[config.mk]
export PLATFORM = ihp-sg13g2
export DESIGN_NAME = fifo_wr_arb
export DESIGN_NICKNAME = d
export VERILOG_FILES = /design/src/rtl/fifo_wr_arb.sv
export SDC_FILE = /design/constraint.sdc
export NUM_CORES = 1
export LEC_CHECK = 0
export ABC_AREA = 1
export BUFFER_PORTS_ARGS = -buffer_cell sg13g2_buf_2
export CAP_MARGIN = 0
export CORE_MARGIN = 30
export CORE_UTILIZATION = 45
export DETAILED_ROUTE_END_ITERATION = 7
export PLACE_DENSITY = 0.95
export SKIP_CTS_REPAIR_TIMING = 1
export SLEW_MARGIN = 20
export SYNTH_ARGS = -nofsm -noshare
export SYNTH_HDL_FRONTEND = slang
export SYNTH_SLANG_ARGS = --single-unit
[constraint.sdc]
create_clock -name clk -period 1.6 [get_ports clk]
set_input_delay 0.32 -clock clk [delete_from_list [all_inputs] [get_ports clk]]
set_output_delay 0.32 -clock clk [all_outputs]
set_load 0.005 [all_outputs]
[src/rtl/fifo_wr_arb.sv]
// rtl/fifo_wr_arb.sv - round-robin packet arbiter feeding a single FIFO write port
// Optional: define FIFO_WR_ARB_TAG_EN to prefix wr_dat with the granted requester index.

module fifo_wr_arb #(
  parameter int NREQ   = 4,
  parameter int WIDTH  = 32,
  parameter int MAXLEN = 16,
  localparam int IDW   = $clog2(NREQ),
`ifdef FIFO_WR_ARB_TAG_EN
  localparam int OW    = WIDTH + IDW
`else
  localparam int OW    = WIDTH
`endif
) (
  input  logic                  clk,
  input  logic                  rst_b,
  input  logic [NREQ-1:0]       req_valid,
  input  logic [NREQ*WIDTH-1:0] req_dat,
  input  logic [NREQ-1:0]       req_last,
  output logic [NREQ-1:0]       req_ack,
  output logic [NREQ-1:0]       grant,
  input  logic                  full,
  output logic                  wr_en,
  output logic [OW-1:0]         wr_dat,
  output logic                  busy,
  output logic                  err_overlen
);

  localparam int CW = $clog2(MAXLEN);

  typedef enum logic {
    IDLE = 1'b0,
    BUSY = 1'b1
  } state_t;

  state_t           state_q, state_d;
  logic [NREQ-1:0]  grant_q, grant_d;
  logic [IDW-1:0]   rr_ptr_q, rr_ptr_d;
  logic [CW-1:0]    cnt_q, cnt_d;
  logic             err_q, err_d;

  logic             win_found;
  logic [IDW-1:0]   win_idx;
  logic [IDW-1:0]   cand;
  logic [WIDTH-1:0] dat_arr [NREQ];
  logic [WIDTH-1:0] payload;
  logic             pkt_end;

  for (genvar i = 0; i < NREQ; i++) begin : g_unpack
    assign dat_arr[i] = req_dat[i*WIDTH +: WIDTH];
  end

  // rr_ptr_q always holds the most recent winner, so it doubles as the granted index.
  assign busy        = (state_q == BUSY);
  assign wr_en       = busy & req_valid[rr_ptr_q] & ~full;
  assign req_ack     = grant_q & {NREQ{wr_en}};
  assign grant       = grant_q;
  assign err_overlen = err_q;
  assign payload     = dat_arr[rr_ptr_q];
  assign pkt_end     = req_last[rr_ptr_q] | (cnt_q == CW'(MAXLEN - 1));

`ifdef FIFO_WR_ARB_TAG_EN
  assign wr_dat = {rr_ptr_q, payload};
`else
  assign wr_dat = payload;
`endif

  always_comb begin
    win_found = 1'b0;
    win_idx   = '0;
    cand      = '0;
    for (int k = 1; k <= NREQ; k++) begin
      cand = IDW'((int'(rr_ptr_q) + k) % NREQ);
      if (!win_found && req_valid[cand]) begin
        win_found = 1'b1;
        win_idx   = cand;
      end
    end
  end

  always_comb begin
    state_d  = state_q;
    grant_d  = grant_q;
    rr_ptr_d = rr_ptr_q;
    cnt_d    = cnt_q;
    err_d    = err_q;
    case (state_q)
      IDLE: begin
        grant_d = '0;
        if (win_found) begin
          state_d  = BUSY;
          grant_d  = NREQ'(1) << win_idx;
          rr_ptr_d = win_idx;
          cnt_d    = '0;
        end
      end
      BUSY: begin
        if (wr_en) begin
          cnt_d = cnt_q + CW'(1);
          // A beat reaching MAXLEN without last ends the packet just like a last beat.
          if (pkt_end) begin
            state_d = IDLE;
            grant_d = '0;
            if (!req_last[rr_ptr_q]) begin
              err_d = 1'b1;
            end
          end
        end
      end
      default: begin
        state_d = IDLE;
        grant_d = '0;
      end
    endcase
  end

  always_ff @(posedge clk or negedge rst_b) begin
    if (!rst_b) begin
      state_q  <= IDLE;
      grant_q  <= '0;
      rr_ptr_q <= IDW'(NREQ - 1);
      cnt_q    <= '0;
      err_q    <= 1'b0;
    end else begin
      state_q  <= state_d;
      grant_q  <= grant_d;
      rr_ptr_q <= rr_ptr_d;
      cnt_q    <= cnt_d;
      err_q    <= err_d;
    end
  end

endmodule

==> summary.md, run 1 <==
| Metric | Value |
|---|---|
| # Taps | `0` |
| Power per cell area | `616 mW/mm²` |
| CTS clk-pin slew, worst paths | `0.04 ns` |
| Global Route Usage Sum | `9.34%` |
| Site row count | `22` |
| Slew Limit Fails | `0` |
| Avg Cell Area, Syn | `9.76 µm²` |
| CP max FO | `8` |
| Synth Register Bits | `12` |
| Synth unique cells | `26` |
| Worst setup EP type | `output pin` |
| RSZ-0062 raised after global routing | `no` |
| WL Metal2 | `8310 µm` |
| Metal4 wire len | `1410 µm` |
| Antenna viol nets, final | `0` |
| # IOs | `182` |
| Die X | `146 µm` |
| Crit-path slowest cell | `dfrbpq_2` |
| Highest clock rate | `657 MHz` |
| Clock latency on the worst-skew pair | `0.17 ns` |
| Die ar. | `0.0214 mm²` |
| Clock Path Buffers | `2` |
| Avg WL per Cell | `28.9 µm` |
| H-tree depth | `1` |
| Final Cycle Share | `95.1%` |
| Metal3 WL | `5960 µm` |
| Worst hold path class | `register to register` |
| Hold Slack | `0.292 ns` |
| Cell Area, Synth | `0.00336 mm²` |
| Ratio of cells with drive above 1 in the final layout | `38.7%` |
| Worst r2r path cells | `10` |
| Crit path largest cell delay | `0.25 ns` |
| N_diodes | `0` |
| Initial antenna violation count | `0` |
| Max-fanout violation count | `0` |
| Max capacitance violation total | `0` |
| R2R Setup Slk | `0.17 ns` |
| Worst-Margin Slew | `0.259 ns` |
| Reg2reg end | `grant[3]$_DFFE_PN0P_` |
| Final hold viol count | `0` |
| Worst Path Arrival | `1.20 ns` |
| Critical path origin | `rr_ptr_q[0]$_DFFE_PN1P_` |
| Grt ovf | `0` |
| Max Clock Skew | `0.00145 ns` |
| Critical path class | `register to output pin` |
| Buffers added on ports | `181` |
| Post-Route WL | `15700 µm` |
| DR iter-0 viols | `261` |
| Count of final setup violators | `0` |
| Vias in the first global route | `2816` |
| Peak VDD IR | `7.67 mV` |
| 1st-pass router iterations | `4` |
| Core Area | `0.00715 mm²` |
| GPL Wtd Cong | `0.647` |
| Finished Core Util | `72.0%` |
| Worst EP required | `1.28 ns` |
| Pin count of the biggest net entering global routing | `9` |
| Post-synthesis sequential area ratio | `17.5%` |
| RR Startpoint | `rr_ptr_q[0]$_DFFE_PN1P_` |
| CP startpoint kind | `register` |
| Syn nets | `483` |
| Final Total Pwr | `0.00317 W` |
| Worst setup endpoint | `wr_dat[20]` |
| CTS tree | `built` |
| CTS root buffer | `buf_4` |
| Setup TNS | `0 ns` |
| Total number of vias | `3119` |
| CTS buffer count | `3` |
| Placement Setup Slack | `0.130 ns` |
| Warning count from the yosys run | `1` |
| Area grow syn2layout | `53.4%` |
| Status | `finished, final reports clean` |
| Clock sink count | `12` |
| Commonest non-fill, non-tap cells in the layout | `189 x buf_2, 106 x o21ai_1, 44 x nor2_1, 44 x inv_1, 41 x nand2_1` |
| Commonest non-fill, non-tap cell in the layout | `buf_2` |
| First-pass GRT wire length | `21700 µm` |
| Drt drc | `0` |
| P_leak | `161 nW` |
| Nets | `684` |
| Slew HR | `89.7%` |
| Post-DP HPWL | `14200 µm` |
| Initial core utilization | `47.0%` |
| Post-route setup slack | `0.0782 ns` |
| Tmin final | `1.52 ns` |
| Mapped Cells | `344` |
| Critical path, cell by cell | `inv_8 -> buf_8 -> buf_1 -> buf_2 -> o21ai_1 -> o21ai_1 -> buf_2` |
| DR top layer | `Metal4` |
| Drt via density | `5.74` |
| Die Y | `146 µm` |
## layout make-up
cell class / count / area [µm²]
sequential: 12 / 590
inverter: 48 / 283
timing repair buffer: 220 / 1970
multi-input combinational: 260 / 2260
clock buffer: 3 / 43.5
fill: 389 / 2000
## power breakdown
part	switching, W	internal (W)
sequential	0.0000689	0.000550
combinational	0.00144	0.000983
clock	0.0000556	0.0000688
total	0.00157	0.00160
## stage by stage
step,instances,instance area [µm²]
6_report,543,5150
5_1_grt,543,5150
4_1_cts,543,5140
3_5_place_dp,540,5090
3_3_place_gp,540,5090
2_1_floorplan,344,3360
## logic make-up after synthesis
group	share of synthesized area, %
compound gates	39.5
xor+xnor	0.865
buf+inv	15.2
flops	17.5
simple gates	26.4
mux	0.541
## registers in the layout, indices dropped and copies added (netlist names)
name	flops
busy	1
cnt_q	4
err_overlen	1
rr_ptr_q	2
grant	4
## how the worst min path moves through the flow
stage	slack, ns	to	cells after the start	from
finish	0.29	err_overlen$_DFFE_PN0P_	2	err_overlen$_DFFE_PN0P_
global route	0.31	err_overlen$_DFFE_PN0P_	2	err_overlen$_DFFE_PN0P_
CTS	0.29	err_overlen$_DFFE_PN0P_	2	err_overlen$_DFFE_PN0P_
detailed placement	0.28	err_overlen$_DFFE_PN0P_	2	err_overlen$_DFFE_PN0P_
global placement	0.28	err_overlen$_DFFE_PN0P_	2	err_overlen$_DFFE_PN0P_
floorplan	0.27	err_overlen$_DFFE_PN0P_	2	err_overlen$_DFFE_PN0P_
## cells in the mapped netlist (all sizes together)
cell | instances | area [µm²]
nand2b | 2 | 18.1
a21oi | 38 | 350
dfrbpq | 12 | 588
nand3 | 8 | 72.6
xnor2 | 1 | 14.5
nor2 | 46 | 341
mux2 | 1 | 18.1
nor2b | 5 | 45.4
nand4 | 1 | 10.9
o21ai | 106 | 962
nor3 | 2 | 25.4
nand2 | 48 | 374
buf | 24 | 229
xor2 | 1 | 14.5
a21o | 1 | 12.7
inv | 48 | 281
## worst max-delay path: cells and delay by family, from the launching register on
family	cells	cell delay (ns)
AO/OA/AOI/OAI	2	0.24
flip-flops	1	0.25
buffers and inverters	5	0.55
## per-layer routing
metal   vias up  track usage (%)
Metal3      175             12.6
Metal4        0            0.710
Metal2     1411             25.6
Metal1     1533                -
Metal5        -                0
(Power assumes the default switching activity.)
==> inputs of run 2 (changes only) <==
--- a/config.mk
+++ b/config.mk
@@ -5,11 +5,10 @@
 export SDC_FILE = /design/constraint.sdc
 export NUM_CORES = 1
 export LEC_CHECK = 0
-export ABC_AREA = 1
 export BUFFER_PORTS_ARGS = -buffer_cell sg13g2_buf_2
 export CAP_MARGIN = 0
 export CORE_MARGIN = 30
-export CORE_UTILIZATION = 45
+export CORE_UTILIZATION = 41
 export DETAILED_ROUTE_END_ITERATION = 7
 export PLACE_DENSITY = 0.95
 export SKIP_CTS_REPAIR_TIMING = 1
==> summary.md, run 2 <==
| Metric | Value |
|---|---|
| Grt ovf | `0 (unchanged)` |
| Global Route Usage Sum | `8.74% (was 9.34%)` |
| Max capacitance violation total | `0 (unchanged)` |
| Initial antenna violation count | `0 (unchanged)` |
| Status | `finished, final reports clean (unchanged)` |
| Nets | `460 (was 684)` |
| Vias in the first global route | `2001 (was 2816)` |
| Cell Area, Synth | `0.00267 mm² (was 0.00336 mm²)` |
| Most numerous cell in the Yosys netlist | `mux4_1 (was o21ai_1)` |
| Die X | `141 µm (was 146 µm)` |
| Buffers added on ports | `181 (unchanged)` |
| Drt drc | `0 (unchanged)` |
| Power per cell area | `679 mW/mm² (was 616 mW/mm²)` |
| First-pass GRT wire length | `17800 µm (was 21700 µm)` |
| 1st-pass router iterations | `4 (unchanged)` |
| Setup TNS | `0 ns (unchanged)` |
| Post-Layout Cell Count | `319 (was 543)` |
| Synth Register Bits | `12 (unchanged)` |
| Max Clock Skew | `0.000851 ns (was 0.00145 ns)` |
| Post-DP HPWL | `12200 µm (was 14200 µm)` |
| Site row count | `21 (was 22)` |
| Post-Place Cells | `316 (was 540)` |
| Post-Route WL | `13300 µm (was 15700 µm)` |
| Clock sink count | `12 (unchanged)` |
| # IOs | `182 (unchanged)` |
| CP startpoint kind | `register (unchanged)` |
| Commonest non-fill, non-tap cells in the layout | `186 x buf_2, 33 x mux4_1, 14 x buf_1 (was 189 x buf_2, 106 x o21ai_1, 44 x nor2_1, 44 x inv_1, 41 x nand2_1)` |
| Core Area | `0.00636 mm² (was 0.00715 mm²)` |
| CTS clk-pin slew, worst paths | `0.04 ns (about the same)` |
| RSZ-0062 raised after global routing | `no (unchanged)` |
| Final Cycle Share | `91.2% (was 95.1%)` |
| P_leak | `159 nW (was 161 nW)` |
| Worst setup EP type | `output pin (unchanged)` |
| Hold endpoint | `err_overlen$_DFFE_PN0P_ (unchanged)` |
| Cell taking the most area after synthesis | `mux4_1 (was o21ai_1)` |
| Worst r2r path cells | `6 (was 10)` |
| Top FF cell, synth | `dfrbpq_1 (unchanged)` |
| DR iter-0 viols | `116 (was 261)` |
| N_diodes | `0 (unchanged)` |
| Worst Path Arrival | `1.14 ns (was 1.20 ns)` |
| Synth top cells by count | `33 x mux4_1, 12 x dfrbpq_1, 9 x and2_1, 9 x o21ai_1, 8 x nand2_1 (was 106 x o21ai_1, 45 x inv_1, 44 x nor2_1, 41 x nand2_1, 37 x a21oi_1)` |
| H-tree depth | `1 (unchanged)` |
| Largest cells by area after synthesis | `mux4_1 47%, dfrbpq_1 22%, and2_1 3.1%, o21ai_1 3.1%, a21o_1 2.4% (was o21ai_1 29%, dfrbpq_1 18%, a21oi_1 10%, nor2_1 9.5%, nand2_1 8.9%)` |
| Initial core utilization | `42.0% (was 47.0%)` |
| Drt via density | `5.84 (was 5.74)` |
| Count of final setup violators | `0 (unchanged)` |
| Ratio of cells with drive above 1 in the final layout | `60.2% (was 38.7%)` |
| Synth top area share | `47.0% (was 28.6%)` |
| Worst EP required | `1.28 ns (about the same)` |
| Mapped Cells | `125 (was 344)` |
| Slew HR | `87.4% (was 89.7%)` |
| Worst hold stages | `1 (was 2)` |
| Avg WL per Cell | `41.6 µm (was 28.9 µm)` |
| Simple-gate share of the synthesized area | `15.5% (was 26.4%)` |
| Multiplexer area fraction after synthesis | `49.1% (was 0.541%)` |
| CP max FO | `6 (was 8)` |
| Die ar. | `0.0198 mm² (was 0.0214 mm²)` |
| RR Startpoint | `rr_ptr_q[0]$_DFFE_PN1P_ (unchanged)` |
| Clock Path Buffers | `2 (unchanged)` |
| Total number of vias | `1863 (was 3119)` |
| Reg2reg end | `grant[3]$_DFFE_PN0P_ (unchanged)` |
| CTS root buffer | `buf_4 (unchanged)` |
| Antenna viol nets, final | `0 (unchanged)` |
| Min-delay src | `err_overlen$_DFFE_PN0P_ (unchanged)` |
| Post-synthesis compound-gate area fraction | `8.88% (was 39.5%)` |
| Fill cells | `310 (was 389)` |
| Post-synthesis xor/xnor area fraction | `0.543% (was 0.865%)` |
| Max-fanout violation count | `0 (unchanged)` |
| Final hold viol count | `0 (unchanged)` |
| Avg Cell Area, Syn | `21.4 µm² (was 9.76 µm²)` |
| Syn nets | `264 (was 483)` |
| GPL Wtd Cong | `0.653 (was 0.647)` |
| Slew Limit Fails | `0 (unchanged)` |
| Synth unique cells | `30 (was 26)` |
| CTS tree | `built (unchanged)` |
| Worst hold path class | `register to register (unchanged)` |
| Seq. cell area | `588 µm² (was 590 µm²)` |
| WL Metal2 | `7400 µm (was 8310 µm)` |
| R2R Setup Slk | `0.33 ns (was 0.17 ns)` |
| CTS buffer count | `3 (unchanged)` |
| Hold Slack | `0.288 ns (was 0.292 ns)` |
| Area grow syn2layout | `64.9% (was 53.4%)` |
| Tmin final | `1.46 ns (was 1.52 ns)` |
| Die Y | `141 µm (was 146 µm)` |
| Highest clock rate | `685 MHz (was 657 MHz)` |
| Peak VDD IR | `4.65 mV (was 7.67 mV)` |
| Critical path class | `register to output pin (unchanged)` |
| Worst-Margin Slew | `0.315 ns (was 0.259 ns)` |
| Commonest non-fill, non-tap cell in the layout | `buf_2 (unchanged)` |
| Post-synthesis sequential area ratio | `22.0% (was 17.5%)` |
| Pin count of the biggest net entering global routing | `9 (unchanged)` |
| Metal3 WL | `5520 µm (was 5960 µm)` |
| Largest family of logic cells by synthesized area | `multiplexers (was compound AO/OA/AOI/OAI gates)` |
| Multi-input logic area | `0.00198 mm² (was 0.00226 mm²)` |
| Clock latency on the worst-skew pair | `0.17 ns (about the same)` |
| # Taps | `0 (unchanged)` |
| Warning count from the yosys run | `1 (unchanged)` |
| Metal4 wire len | `357 µm (was 1410 µm)` |
==> run 2: where the power goes <==
part	internal (W)	switching (W)	total [W]
combinational	0.00135	0.000865	0.00221
sequential	0.000584	0.0000687	0.000653
clock	0.0000689	0.0000594	0.000128
==> run 2: cell type report <==
cell class                      count  area share [%]
Clock buffer                        3           0.987
Inverter                            2           0.247
Multi-Input combinational cell    102            44.9
Sequential cell                    12            13.3
Timing Repair Buffer              200            40.6
==> run 2: metrics by stage <==
| stage | instance area, µm² | setup WS (ns) | power [W] | utilization [%] |
|---|---|---|---|---|
| after floorplan | 2670 | 0.477 | 0.00212 | - |
| after global placement | 4370 | 0.310 | 0.00281 | 68.6 |
| after detailed placement | 4370 | 0.248 | 0.00288 | 68.6 |
| after CTS | 4410 | 0.0567 | 0.00301 | 69.3 |
| after global routing | 4410 | 0.0564 | 0.00315 | 69.3 |
| final | 4410 | 0.141 | 0.00299 | 69.3 |
==> run 2: worst max path at each step <==
stage / start / endpoint / slack, ns
3_3_place_gp: req_valid[1] / req_ack[0] / 0.31
3_5_place_dp: rr_ptr_q[1]$_DFFE_PN1P_ / wr_dat[14] / 0.25
2_1_floorplan: rr_ptr_q[0]$_DFFE_PN1P_ / wr_dat[10] / 0.48
6_report: rr_ptr_q[0]$_DFFE_PN1P_ / wr_dat[21] / 0.14
5_1_grt: rr_ptr_q[0]$_DFFE_PN1P_ / wr_dat[16] / 0.06
4_1_cts: rr_ptr_q[1]$_DFFE_PN1P_ / wr_dat[14] / 0.06
==> run 2: layer usage <==
metal / track usage, % / part of all wire [%]
Metal2: 23.4 / 56
Metal4: 0 / 2.7
Metal5: 0 / 0
Metal3: 12.7 / 42
==> run 2: critical path: stages (launching register included) <==
cell      delay [ns]
dfrbpq_1        0.22
buf_2           0.13
buf_1           0.23
mux4_1          0.29
buf_2           0.09
==> run 2: cells by family after synthesis <==
group,after synthesis
simple gates,43
mux,36
compound gates,22
flops,12
buf+inv,11
xor+xnor,1
